===== src/rtl/port_uart_bridge_if.sv =====
// Port-pair bundle between the core's memory-mapped port registers and the UART bridge.
`timescale 1ns/1ps

interface port_uart_bridge_if;
    logic [31:0] portOutputWord;
    logic [31:0] portInputWord;
    logic        txd;
    logic        rxd;

    // Core / link-partner side.
    modport master (
        output portOutputWord,
        output rxd,
        input  portInputWord,
        input  txd
    );

    // Bridge side.
    modport slave (
        input  portOutputWord,
        input  rxd,
        output portInputWord,
        output txd
    );
endinterface


===== src/rtl/port_uart_bridge.sv =====
// Port-register to 8N1 UART bridge. The port words carry no strobes, so
// transfers in each direction are signalled by toggle handshakes.
`timescale 1ns/1ps

module port_uart_bridge #(
    parameter int unsigned CLOCKS_PER_BIT = 434
) (
    input  logic              clock,
    input  logic              reset,
    port_uart_bridge_if.slave bus
);

    localparam int unsigned BAUD_W = $clog2(CLOCKS_PER_BIT);
    localparam logic [BAUD_W-1:0] BAUD_LAST = BAUD_W'(CLOCKS_PER_BIT - 1);
    localparam logic [BAUD_W-1:0] BAUD_HALF = BAUD_W'(CLOCKS_PER_BIT / 2);

    typedef enum logic [1:0] {
        S_IDLE  = 2'd0,
        S_START = 2'd1,
        S_DATA  = 2'd2,
        S_STOP  = 2'd3
    } uart_state_e;

    // Port word fields
    logic [7:0] tx_data_in;
    logic       tx_req_toggle;
    logic       rx_ack_toggle;
    logic       unused_port_bits;

    assign tx_data_in       = bus.portOutputWord[7:0];
    assign tx_req_toggle    = bus.portOutputWord[8];
    assign rx_ack_toggle    = bus.portOutputWord[9];
    assign unused_port_bits = ^bus.portOutputWord[31:10];

    // TX state
    uart_state_e       tx_state_q, tx_state_d;
    logic [BAUD_W-1:0] tx_baud_q, tx_baud_d;
    logic [2:0]        tx_bit_q, tx_bit_d;
    logic [7:0]        tx_shift_q, tx_shift_d;
    logic              txd_q, txd_d;
    logic              tx_req_seen_q, tx_req_seen_d;
    logic              tx_done_q, tx_done_d;
    logic              tx_busy_q, tx_busy_d;

    // RX state
    logic              rx_sync1_q, rx_sync1_d;
    logic              rx_sync2_q, rx_sync2_d;
    logic              rx_prev_q, rx_prev_d;
    uart_state_e       rx_state_q, rx_state_d;
    logic [BAUD_W-1:0] rx_baud_q, rx_baud_d;
    logic [2:0]        rx_bit_q, rx_bit_d;
    logic [7:0]        rx_shift_q, rx_shift_d;
    logic [7:0]        rx_data_q, rx_data_d;
    logic              rx_valid_q, rx_valid_d;
    logic              rx_overrun_q, rx_overrun_d;
    logic              rx_ferr_q, rx_ferr_d;
    logic              ack_seen_q, ack_seen_d;

    logic              rx_pending;

    assign rx_pending = rx_valid_q != rx_ack_toggle;

    // Transmit FSM: idle -> start bit -> 8 data bits LSB first -> stop bit
    always_comb begin
        tx_state_d    = tx_state_q;
        tx_baud_d     = tx_baud_q;
        tx_bit_d      = tx_bit_q;
        tx_shift_d    = tx_shift_q;
        txd_d         = txd_q;
        tx_req_seen_d = tx_req_seen_q;
        tx_done_d     = tx_done_q;
        tx_busy_d     = tx_busy_q;
        case (tx_state_q)
            S_IDLE: begin
                tx_baud_d = '0;
                if (tx_req_toggle != tx_req_seen_q) begin
                    tx_shift_d    = tx_data_in;
                    tx_req_seen_d = tx_req_toggle;
                    tx_busy_d     = 1'b1;
                    txd_d         = 1'b0;
                    tx_state_d    = S_START;
                end
            end
            S_START: begin
                if (tx_baud_q == BAUD_LAST) begin
                    tx_baud_d  = '0;
                    tx_bit_d   = '0;
                    txd_d      = tx_shift_q[0];
                    tx_state_d = S_DATA;
                end else begin
                    tx_baud_d = tx_baud_q + BAUD_W'(1);
                end
            end
            S_DATA: begin
                if (tx_baud_q == BAUD_LAST) begin
                    tx_baud_d = '0;
                    if (tx_bit_q == 3'd7) begin
                        txd_d      = 1'b1;
                        tx_state_d = S_STOP;
                    end else begin
                        tx_shift_d = {1'b0, tx_shift_q[7:1]};
                        txd_d      = tx_shift_q[1];
                        tx_bit_d   = tx_bit_q + 3'd1;
                    end
                end else begin
                    tx_baud_d = tx_baud_q + BAUD_W'(1);
                end
            end
            S_STOP: begin
                if (tx_baud_q == BAUD_LAST) begin
                    tx_baud_d  = '0;
                    tx_done_d  = tx_req_seen_q;
                    tx_busy_d  = 1'b0;
                    tx_state_d = S_IDLE;
                end else begin
                    tx_baud_d = tx_baud_q + BAUD_W'(1);
                end
            end
        endcase
    end

    // Receive FSM plus ack handling; an error set in the same cycle as an ack wins
    always_comb begin
        rx_sync1_d   = bus.rxd;
        rx_sync2_d   = rx_sync1_q;
        rx_prev_d    = rx_sync2_q;
        rx_state_d   = rx_state_q;
        rx_baud_d    = rx_baud_q;
        rx_bit_d     = rx_bit_q;
        rx_shift_d   = rx_shift_q;
        rx_data_d    = rx_data_q;
        rx_valid_d   = rx_valid_q;
        rx_overrun_d = rx_overrun_q;
        rx_ferr_d    = rx_ferr_q;
        ack_seen_d   = ack_seen_q;

        if (rx_ack_toggle != ack_seen_q) begin
            rx_overrun_d = 1'b0;
            rx_ferr_d    = 1'b0;
            ack_seen_d   = rx_ack_toggle;
        end

        case (rx_state_q)
            S_IDLE: begin
                rx_baud_d = '0;
                if (rx_prev_q && !rx_sync2_q) begin
                    rx_state_d = S_START;
                end
            end
            S_START: begin
                if (rx_baud_q == BAUD_HALF) begin
                    rx_baud_d  = '0;
                    rx_bit_d   = '0;
                    rx_state_d = rx_sync2_q ? S_IDLE : S_DATA;
                end else begin
                    rx_baud_d = rx_baud_q + BAUD_W'(1);
                end
            end
            S_DATA: begin
                if (rx_baud_q == BAUD_LAST) begin
                    rx_baud_d  = '0;
                    rx_shift_d = {rx_sync2_q, rx_shift_q[7:1]};
                    if (rx_bit_q == 3'd7) begin
                        rx_state_d = S_STOP;
                    end else begin
                        rx_bit_d = rx_bit_q + 3'd1;
                    end
                end else begin
                    rx_baud_d = rx_baud_q + BAUD_W'(1);
                end
            end
            S_STOP: begin
                if (rx_baud_q == BAUD_LAST) begin
                    rx_baud_d  = '0;
                    rx_state_d = S_IDLE;
                    if (!rx_sync2_q) begin
                        rx_ferr_d = 1'b1;
                    end else if (rx_pending) begin
                        rx_overrun_d = 1'b1;
                    end else begin
                        rx_data_d  = rx_shift_q;
                        rx_valid_d = ~rx_valid_q;
                    end
                end else begin
                    rx_baud_d = rx_baud_q + BAUD_W'(1);
                end
            end
        endcase
    end

    // State registers with synchronous active-low reset
    always_ff @(posedge clock) begin
        if (!reset) begin
            tx_state_q    <= S_IDLE;
            tx_baud_q     <= '0;
            tx_bit_q      <= '0;
            tx_shift_q    <= '0;
            txd_q         <= 1'b1;
            tx_req_seen_q <= 1'b0;
            tx_done_q     <= 1'b0;
            tx_busy_q     <= 1'b0;
            rx_sync1_q    <= 1'b1;
            rx_sync2_q    <= 1'b1;
            rx_prev_q     <= 1'b1;
            rx_state_q    <= S_IDLE;
            rx_baud_q     <= '0;
            rx_bit_q      <= '0;
            rx_shift_q    <= '0;
            rx_data_q     <= '0;
            rx_valid_q    <= 1'b0;
            rx_overrun_q  <= 1'b0;
            rx_ferr_q     <= 1'b0;
            ack_seen_q    <= 1'b0;
        end else begin
            tx_state_q    <= tx_state_d;
            tx_baud_q     <= tx_baud_d;
            tx_bit_q      <= tx_bit_d;
            tx_shift_q    <= tx_shift_d;
            txd_q         <= txd_d;
            tx_req_seen_q <= tx_req_seen_d;
            tx_done_q     <= tx_done_d;
            tx_busy_q     <= tx_busy_d;
            rx_sync1_q    <= rx_sync1_d;
            rx_sync2_q    <= rx_sync2_d;
            rx_prev_q     <= rx_prev_d;
            rx_state_q    <= rx_state_d;
            rx_baud_q     <= rx_baud_d;
            rx_bit_q      <= rx_bit_d;
            rx_shift_q    <= rx_shift_d;
            rx_data_q     <= rx_data_d;
            rx_valid_q    <= rx_valid_d;
            rx_overrun_q  <= rx_overrun_d;
            rx_ferr_q     <= rx_ferr_d;
            ack_seen_q    <= ack_seen_d;
        end
    end

    assign bus.txd           = txd_q;
    assign bus.portInputWord = {19'b0, rx_ferr_q, rx_overrun_q, tx_busy_q,
                                rx_valid_q, tx_done_q, rx_data_q};

endmodule


===== src/flat_wrapper.sv =====
// flat-port wrapper written by rule: the top's interface ports become plain ports
module port_uart_bridge_flat 
#(
    parameter int unsigned CLOCKS_PER_BIT = 434
)
  (clock, reset, bus_portOutputWord, bus_rxd, bus_portInputWord, bus_txd);
  port_uart_bridge_if bus_i ();
  input  logic clock;
  input  logic reset;
  input wire logic [$bits(bus_i.portOutputWord)-1:0] bus_portOutputWord;
  input wire logic [$bits(bus_i.rxd)-1:0] bus_rxd;
  output wire logic [$bits(bus_i.portInputWord)-1:0] bus_portInputWord;
  output wire logic [$bits(bus_i.txd)-1:0] bus_txd;
  assign bus_i.portOutputWord = bus_portOutputWord;
  assign bus_i.rxd = bus_rxd;
  assign bus_portInputWord = bus_i.portInputWord;
  assign bus_txd = bus_i.txd;
  port_uart_bridge #(.CLOCKS_PER_BIT(CLOCKS_PER_BIT)) u_core (.clock(clock), .reset(reset), .bus(bus_i));
endmodule

===== config.mk =====
export PLATFORM = ihp-sg13g2
export DESIGN_NAME = port_uart_bridge_flat
export DESIGN_NICKNAME = d
export VERILOG_FILES = /design/src/rtl/port_uart_bridge_if.sv /design/src/rtl/port_uart_bridge.sv /design/src/flat_wrapper.sv
export SDC_FILE = /design/constraint.sdc
export NUM_CORES = 1
export LEC_CHECK = 0
export BUFFER_PORTS_ARGS = -buffer_cell sg13g2_buf_2
export CAP_MARGIN = 20
export CORE_UTILIZATION = 45
export CTS_CLUSTER_SIZE = 8
export DETAILED_ROUTE_END_ITERATION = 10
export PLACE_DENSITY = 0.68
export SLEW_MARGIN = 30
export SYNTH_ARGS = -nofsm -noshare
export SYNTH_HDL_FRONTEND = slang
export SYNTH_SLANG_ARGS = --single-unit

===== constraint.sdc =====
create_clock -name clock -period 3.1 [get_ports clock]
set_input_delay 0.465 -clock clock [delete_from_list [all_inputs] [get_ports clock]]
set_output_delay 0.465 -clock clock [all_outputs]
set_load 0.005 [all_outputs]

==> results of run 1 <==
==> flip-flops by register name, indices dropped and copies added, names as in the netlist, 2 cells and up <==
register / count
u_core.rx_baud_q: 9
u_core.tx_baud_q: 9
u_core.rx_data_q: 8
u_core.rx_shift_q: 8
u_core.tx_shift_q: 8
u_core.rx_bit_q: 3
u_core.tx_bit_q: 3
u_core.rx_state_q: 2
u_core.tx_state_q: 2
==> layout by cell type (no fill, tap or decap), types with 5 or more instances in the layout <==
cell      synthesis  final
a21oi_1          21     21
a221oi_1         10     10
and2_1           22     22
buf_1            38     14
buf_2             0     26
buf_8             0     16
dfrbpq_1         63     63
inv_1            19     20
mux2_1           20     20
nand2_1          15     15
nand2b_1         12     12
nand3_1          13     13
nand4_1           8      8
nor2_1           46     46
nor2b_1           8      8
nor3_1            5      5
o21ai_1          16     16
tiehi             1     63
tielo             1     19
xnor2_1          12     12
xor2_1            7      7
==> cell type report <==
| class | count | area, um2 |
|---|---|---|
| Clock buffer | 17 | 391.9 |
| Clock inverter | 1 | 5.443 |
| Fill cell | 747 | 6018 |
| Inverter | 19 | 103.4 |
| Multi-Input combinational cell | 236 | 2471 |
| Sequential cell | 63 | 3086 |
| Tie cell | 82 | 595.1 |
| Timing Repair Buffer | 40 | 337.5 |
==> report_power, final <==
| part | internal, mW | switching, mW |
|---|---|---|
| Combinational | 0.0311 | 0.0557 |
| Clock | 0.388 | 0.217 |
| Sequential | 1.12 | 0.00957 |
| Total | 1.54 | 0.282 |
==> Yosys cell counts (all sizes together) <==
cell type  number  share of area
a21o            2         0.0042
or3             3         0.0064
a221oi         10          0.024
tiehi           1         0.0012
xnor2          12          0.029
nor2           46          0.056
buf            40          0.051
or2             2         0.0030
or4             1         0.0024
nor2b           8          0.012
nand3          13          0.020
a22oi           3         0.0054
nor4            6          0.016
and3            1         0.0021
nor3            6          0.010
nand2          17          0.022
xor2            7          0.017
dfrbpq         63           0.52
inv            19          0.017
o21ai          16          0.024
mux2           20          0.061
nand2b         12          0.018
a21oi          21          0.032
and2           22          0.033
nand4           8          0.015
tielo           1         0.0012
==> kinds of logic (layout without fill, tap and decap cells) <==
kind of cell,after synthesis,in the layout,share of synthesized area
xor+xnor,19,19,0.04612
buf+inv,59,77,0.06827
other cells,2,82,0.002427
mux,20,20,0.06068
simple gates,145,145,0.2163
flops,63,63,0.5161
compound gates,52,52,0.09009
==> worst paths after layout <==
path                             from                   to  slack [ns]  depth (start not counted)
setup / recovery  u_core.rx_baud_q[0]  u_core.rx_data_q[2]        1.46                          5
setup reg to reg  u_core.rx_baud_q[0]  u_core.rx_data_q[2]        1.46                          5
hold reg to reg     u_core.rx_sync1_q     u_core.rx_prev_d        0.26                          1
hold / removal      u_core.rx_sync1_q     u_core.rx_prev_d        0.26                          1
==> stage by stage <==
step,util,hold slack (ns),instances
2_1_floorplan,-,0.2526,440
3_3_place_gp,0.5068,0.2589,440
3_5_place_dp,0.5068,0.2573,440
4_1_cts,0.5374,0.2648,458
5_1_grt,0.5374,0.2888,458
6_report,0.5374,0.2627,458
==> worst register-to-register path, stage delays in order (launching register included) <==
cell	delay (ns)
dfrbpq_1	0.23
nand2b_1	0.11
nor2_1	0.26
nand4_1	0.60
mux2_1	0.25
and2_1	0.09
==> metal layers <==
layer	track usage	part of all wire	up-vias
Metal4	0	0.017	0
Metal1	-	-	1359
Metal5	0	0	-
Metal3	0.08389	0.39	24
Metal2	0.1506	0.60	980
==> results.yml, run 1 <==
setup_path:
  cp.arrival_ns: 1.85
  max_stage_delay_ns: 0.59
  crit_fanout: 8
  path_delay_family: "simple AND/OR/NAND/NOR gates"
  cp.required_ns: 3.31
  crit_path_start_kind: "flop"
  critPathBufInv: 0
  path_class: "reg2reg"
  cp_cell_sequence: "nand2b_1 > nor2_1 > nand4_1 > mux2_1 > and2_1"
  crit_path_end_kind: "flop"
  crit_slowest_cell: "nand4_1"
detailed_routing:
  drt-vias-per-instance: 5.159
  wire_per_inst_um: 19.23
  metal4_length_um: 149
  wl_metal3_mm: 3.406
  metal2_length_mm: 5.253
  first_iter_violations: 127
  finalWirelength_mm: 8.808
  ant_nets: 0
  dr.pass1.iters: 6
  detailroute.via_count: 2363
  drc: 0
power:
  p_total_mw: 1.827
  power_density_nw_per_um2: 261.3
  power.leakage_nw: 402.0
  ir_worst_vdd_v: 0.003873
final_layout:
  area_growth_pct: 16.90
  n_antenna_cell: 0
  design_area_um2: 6991
  nets: 494
  drive_gt1_frac: 0.1070
timing:
  setup_ws_ns: 1.462
  tightest_slew_ns: 0.6129
  fin_skew_ns: 0.005180
  post-route-period-util: 0.5284
  rsz0062_at_grt: "false"
  fmax_mhz: 610.5
  drv_slew: 0
  period_minus_slack_ns: 1.638
  final_hold_viol_count: 0
  drv_fanout: 1
  fin_tns_setup_ns: 0
  max_slew_margin: 0.7556
  setup_viol: 0
floorplan:
  core_area_um2: 13010
  die-width_um: 150.3
  tap_cells: 0
  fp-row-count: 30
  die_h_um: 150.3
  io_pins: 68
  die-area_um2: 22580
  start_util: 0.4597
status:
  status: "finished, violations left"
  violations: "fanout limit"
global_route:
  grt_pass1_wl_mm: 14.57
  antenna_found_initial: 0
  grt_pass1_vias: 2497
  grt_max_degree: 17
  grt-ovfl-total: 0
  grtUsageTotal: 0.05671
synth:
  yosysSeqAreaShare: 0.5161
  yosysWarnings: 1
  synth.avg_cell_area_um2: 16.61
  synth_area_um2: 5980
  synthCells: 360
  synth-seq-cells: 63
  yosysUniqueCellTypes: 30
clocking:
  htreeDepth: 4
  hold_buffers: 0
  clock-sinks: 63
  clk_path_buf_depth: 2
  cts-root-buf: "buf_4"
  cts_tree: "built"
  path_clk_slew_ns: 0.03
  cts_inserted_buffers: 17
  cts_resized: 0
  cts_setup_buffers: 0
  clk_latency_ns: 0.33
placed_design:
  dp.final_hpwl_mm: 6.777
  dp_slack_ns: 1.437
  port_buffers: 26
  place_area_um2: 6594
  place.gp.congestion: 0.4595
run:
  max_cap_viol_count: 0
min_path:
  min_path_type: "reg2reg"
Power figures use the tool's default switching activity.
==> inputs of run 2 (changes only) <==
- PLACE_DENSITY: 0.68 -> 0.71
- clock period: 3.1 -> 1.5 ns (I/O delays scaled with it)
==> results.yml, run 2 (synthesis gave the netlist of run 1 again) <==
floorplan:
  fp-row-count: 30
  die_h_um: 150.3
  die-area_um2: 22580
  die-width_um: 150.3
  start_util: 0.4597
  io_pins: 68
  tap_cells: 0
  core_area_um2: 13010
placed_design:
  dp_slack_ns: 0.1394
  place.gp.congestion: 0.4699
  port_buffers: 26
  dp.final_hpwl_mm: 6.831
  dp_cells: 444
setup_path:
  crit_slowest_cell: "dfrbpq_1"
  cp.required_ns: 1.71
  cp.arrival_ns: 1.55
  cp_common_cell: "nand4_1"
  crit_path_end_kind: "flop"
  critPathBufInv: 1
  path_delay_family: "simple AND/OR/NAND/NOR gates"
  path_class: "reg2reg"
  crit_fanout: 8
  max_stage_delay_ns: 0.22
  crit_path_start_kind: "flop"
  cp_cell_sequence: "nand4_1 > nor3_2 > nand4_1 > buf_1 > mux2_1 > and2_1"
timing:
  fmax_mhz: 742.3
  drv_fanout: 1
  rsz0062_at_grt: "false"
  max_slew_margin: 0.8643
  fin_tns_setup_ns: 0
  setup_ws_ns: 0.1528
  tightest_slew_ns: 0.3402
  post-route-period-util: 0.8981
  period_minus_slack_ns: 1.347
  fin_hold_ws_ns: 0.06350
  fin_skew_ns: 0.003094
  final_hold_viol_count: 0
  drv_slew: 0
  setup_viol: 0
status:
  violations: "fanout limit"
  status: "finished, violations left"
detailed_routing:
  drc: 0
  wire_per_inst_um: 19.07
  drt-vias-per-instance: 5.161
  wl_metal3_mm: 3.506
  dr.pass1.iters: 4
  metal2_length_mm: 5.248
  finalWirelength_mm: 8.868
  metal4_length_um: 112
  ant_nets: 0
  detailroute.via_count: 2400
  first_iter_violations: 119
clocking:
  cts-root-buf: "buf_4"
  cts_resized: 0
  clk_path_buf_depth: 2
  clk_latency_ns: 0.32
  htreeDepth: 4
  clock-sinks: 63
  path_clk_slew_ns: 0.03
  cts_tree: "built"
  cts_inserted_buffers: 17
power:
  power.leakage_nw: 397.2
  power_density_nw_per_um2: 536.2
  ir_worst_vdd_v: 0.006565
  p_total_mw: 3.777
global_route:
  grt_pass1_vias: 2533
  grt_max_degree: 17
  antenna_found_initial: 0
  grtUsageTotal: 0.05739
  grt-ovfl-total: 0
  grt_pass1_wl_mm: 14.57
final_layout:
  area_growth_pct: 17.78
  nets: 501
  top_regs: "u_core.rx_baud_q (9), u_core.tx_baud_q (9)"
  mostFrequentLayoutCells: "63 x dfrbpq_1, 63 x tiehi, 46 x nor2_1"
  n_antenna_cell: 0
  instances_no_fill: 465
  drive_gt1_frac: 0.1075
min_path:
  min_path_type: "in2reg"
run:
  max_cap_viol_count: 0
run 2: changes by cell type in the layout (fill, tap and decap cells not counted), sizes merged:
cell | previous run | this run
buf | 57 | 64
run 2: path summary, 6_finish.rpt:
path | from | to | slack (ns) | cells after the start
worst max register to register | u_core.rx_baud_q[8] | u_core.rx_data_q[3] | 0.15 | 6
worst min register to register | u_core.rx_sync1_q | u_core.rx_prev_d | 0.26 | 1
worst max-delay path | u_core.rx_baud_q[8] | u_core.rx_data_q[3] | 0.15 | 6
worst min-delay path | bus_rxd | u_core.rx_sync1_q | 0.06 | 2
run 2: worst register-to-register path: stages, from the launching register on:
cell	delay, ns
dfrbpq_1	0.22
nand4_1	0.18
nor3_2	0.21
nand4_1	0.13
buf_1	0.21
mux2_1	0.18
and2_1	0.09
run 2: stage by stage:
stage | util | cell area (um2)
final | 0.5414 | 7044
after global routing | 0.5414 | 7044
after CTS | 0.5397 | 7022
after detailed placement | 0.5092 | 6624
after global placement | 0.5092 | 6624
after floorplan | - | 6561
run 2: what timing repair did:
action                                 4_1_cts  5_1_grt
hold buffers                                 0        0
setup buffers                                0        3
endpoints found under the hold margin        0        0
setup endpoints to repair                    0        2
run 2: power breakdown:
part | total, mW | internal, mW | switching (mW)
Combinational | 0.179 | 0.0648 | 0.114
Clock | 1.25 | 0.803 | 0.450
Sequential | 2.34 | 2.32 | 0.0198
Total | 3.78 | 3.19 | 0.584
run 2: routing by layer:
| metal | track usage | vias up | part of all wire |
|---|---|---|---|
| Metal1 | - | 1367 | - |
| Metal5 | 0 | - | 0 |
| Metal4 | 0 | 0 | 0.013 |
| Metal2 | 0.1504 | 1012 | 0.59 |
| Metal3 | 0.08643 | 21 | 0.40 |
run 2: final cells by class:
type                       instances  area [um2]
clock buffer                      17       391.9
clock inverter                     1       5.443
fill                             746        5966
inverter                          19       103.4
multi-input combinational        236        2471
sequential                        63        3086
tie                               82       595.1
timing repair buffer              47       390.1
==> inputs of run 3 (changes only) <==
- CTS_CLUSTER_DIAMETER: not set -> 60
- PLACE_DENSITY: 0.71 -> 0.68
- clock period: 1.5 -> 1.4 ns (I/O delays scaled with it)
==> results.yml, run 3 (synthesis gave the netlist of run 1 again) <==
detailed_routing:
  detailroute.via_count: 2407
  dr.pass1.iters: 4
  ant_nets: 0
  wire_per_inst_um: 19.23
  drt-vias-per-instance: 5.165
  finalWirelength_mm: 8.960
  drc: 0
  first_iter_violations: 146
clocking:
  cts_tree: "built"
  hold_buffers: 0
  clk_path_buf_depth: 2
  clk_latency_ns: 0.33
  cts_inserted_buffers: 17
  htreeDepth: 4
  clock-sinks: 63
  cts-root-buf: "buf_4"
  path_clk_slew_ns: 0.03
setup_path:
  crit_fanout: 8
  ff2ff_path_depth: 6
  r2r-end: "u_core.rx_data_q[5]"
  cp.required_ns: 1.61
  reg2reg_slack_ns: 0.12
  path_class: "reg2reg"
  reg2reg_from: "u_core.rx_baud_q[5]"
  crit_path_start_kind: "flop"
  cp.arrival_ns: 1.49
  crit_path_end_kind: "flop"
global_route:
  grtUsageTotal: 0.05774
  metal4_usage: 0
  grtUsagemetal2: 0.1563
  grt_pass1_vias: 2463
  grt_use_metal3: 0.08310
  grt_pass1_wl_mm: 14.61
  grt-ovfl-total: 0
  antenna_found_initial: 0
  grt-busiest-layer: "Metal2"
  grt_max_degree: 17
power:
  p_comb_frac: 0.049
  p_total_mw: 4.043
  pwr-share-seq: 0.622
  p_sw_frac: 0.1527
  clkPwrFrac: 0.330
  p_int_mw: 3.425
  power.leakage_nw: 401.7
  ir_worst_vdd_v: 0.007466
  power_density_nw_per_um2: 572.2
  switchingPower_mw: 0.6175
timing:
  rsz0062_at_grt: "false"
  max_slew_margin: 0.8848
  post-route-period-util: 0.9114
  final_hold_viol_count: 0
  drv_fanout: 1
  fmax_mhz: 783.7
  setup_viol: 0
  drv_slew: 0
  tightest_slew_ns: 0.2890
  period_minus_slack_ns: 1.276
  fin_tns_setup_ns: 0
  fin_skew_ns: 0.003877
min_path:
  whs_path_depth: 2
  min_path_type: "in2reg"
  min_from: "bus_rxd"
  hold_path_end: "u_core.rx_sync1_q"
placed_design:
  place_area_um2: 6624
  dp.final_hpwl_mm: 6.946
  place.gp.congestion: 0.4608
  port_buffers: 26
  dp_cells: 444
floorplan:
  die-width_um: 150.3
  core_area_um2: 13010
  start_util: 0.4597
  fp-row-count: 30
  die-area_um2: 22580
  io_pins: 68
  die_h_um: 150.3
  tap_cells: 0
status:
  violations: "fanout limit"
  status: "finished, violations left"
final_layout:
  top_regs: "u_core.rx_baud_q (9), u_core.tx_baud_q (9)"
  design_area_um2: 7065
  area_growth_pct: 18.14
  fin_util: 0.5431
  nets: 502
  drive_gt1_frac: 0.1116
  mostFrequentLayoutCells: "63 x dfrbpq_1, 63 x tiehi, 46 x nor2_1"
  n_antenna_cell: 0
  instances_no_fill: 466
run:
  max_cap_viol_count: 0
## run 3: layer usage
layer	wire, um	up-vias
Metal2	5249	997
Metal1	-	1377
Metal4	140	0
Metal5	0	-
Metal3	3571	33
## run 3: metrics by stage
stage | hold WS (ns) | setup WS (ns)
floorplan | 0.2526 | 0.3018
global placement | 0.2548 | 0.1142
detailed placement | 0.2566 | 0.05369
CTS | 0.03099 | 0.06200
global route | 0.02116 | 0.01394
finish | 0.04031 | 0.1240
## run 3: final cells by class
cell class                      instances  area (um2)
Fill cell                             732        5944
Multi-Input combinational cell        236        2471
Tie cell                               82       595.1
Clock buffer                           17       391.9
Inverter                               19       103.4
Clock inverter                          1       5.443
Sequential cell                        63        3086
Timing Repair Buffer                   48       411.9
## run 3: worst max-delay path by stage
stage / slack (ns) / end / from / cells after the start
after global placement: 0.11 / u_core.rx_data_q[4] / u_core.rx_baud_q[8] / 6
final: 0.12 / u_core.rx_data_q[5] / u_core.rx_baud_q[5] / 6
after detailed placement: 0.05 / u_core.tx_shift_q[0] / u_core.tx_baud_q[7] / 5
after global routing: 0.01 / u_core.rx_data_q[3] / u_core.rx_baud_q[5] / 6
after floorplan: 0.30 / u_core.bus.txd / u_core.tx_baud_q[7] / 5
after CTS: 0.06 / u_core.tx_shift_q[0] / u_core.tx_baud_q[7] / 5
## run 3: what timing repair did
action / CTS / global route
resized for setup: 0 / 2
setup buffers: 0 / 4
endpoints found under the setup margin: 0 / 14
## run 3: worst max-delay path: stages (launching register included)
cell and delay (ns):
dfrbpq_1 0.23, nand4_1 0.19, nor3_2 0.19, nand4_1 0.13
buf_2 0.17, mux2_1 0.16, and2_1 0.08
## run 3: power groups by stage
stage	sequential, mW	clock [mW]	combinational (mW)
global placement	2.53	0	0.185
detailed placement	2.54	0	0.189
global route	2.51	1.44	0.223
finish	2.51	1.33	0.197
CTS	2.51	1.37	0.190
floorplan	2.53	0	0.153
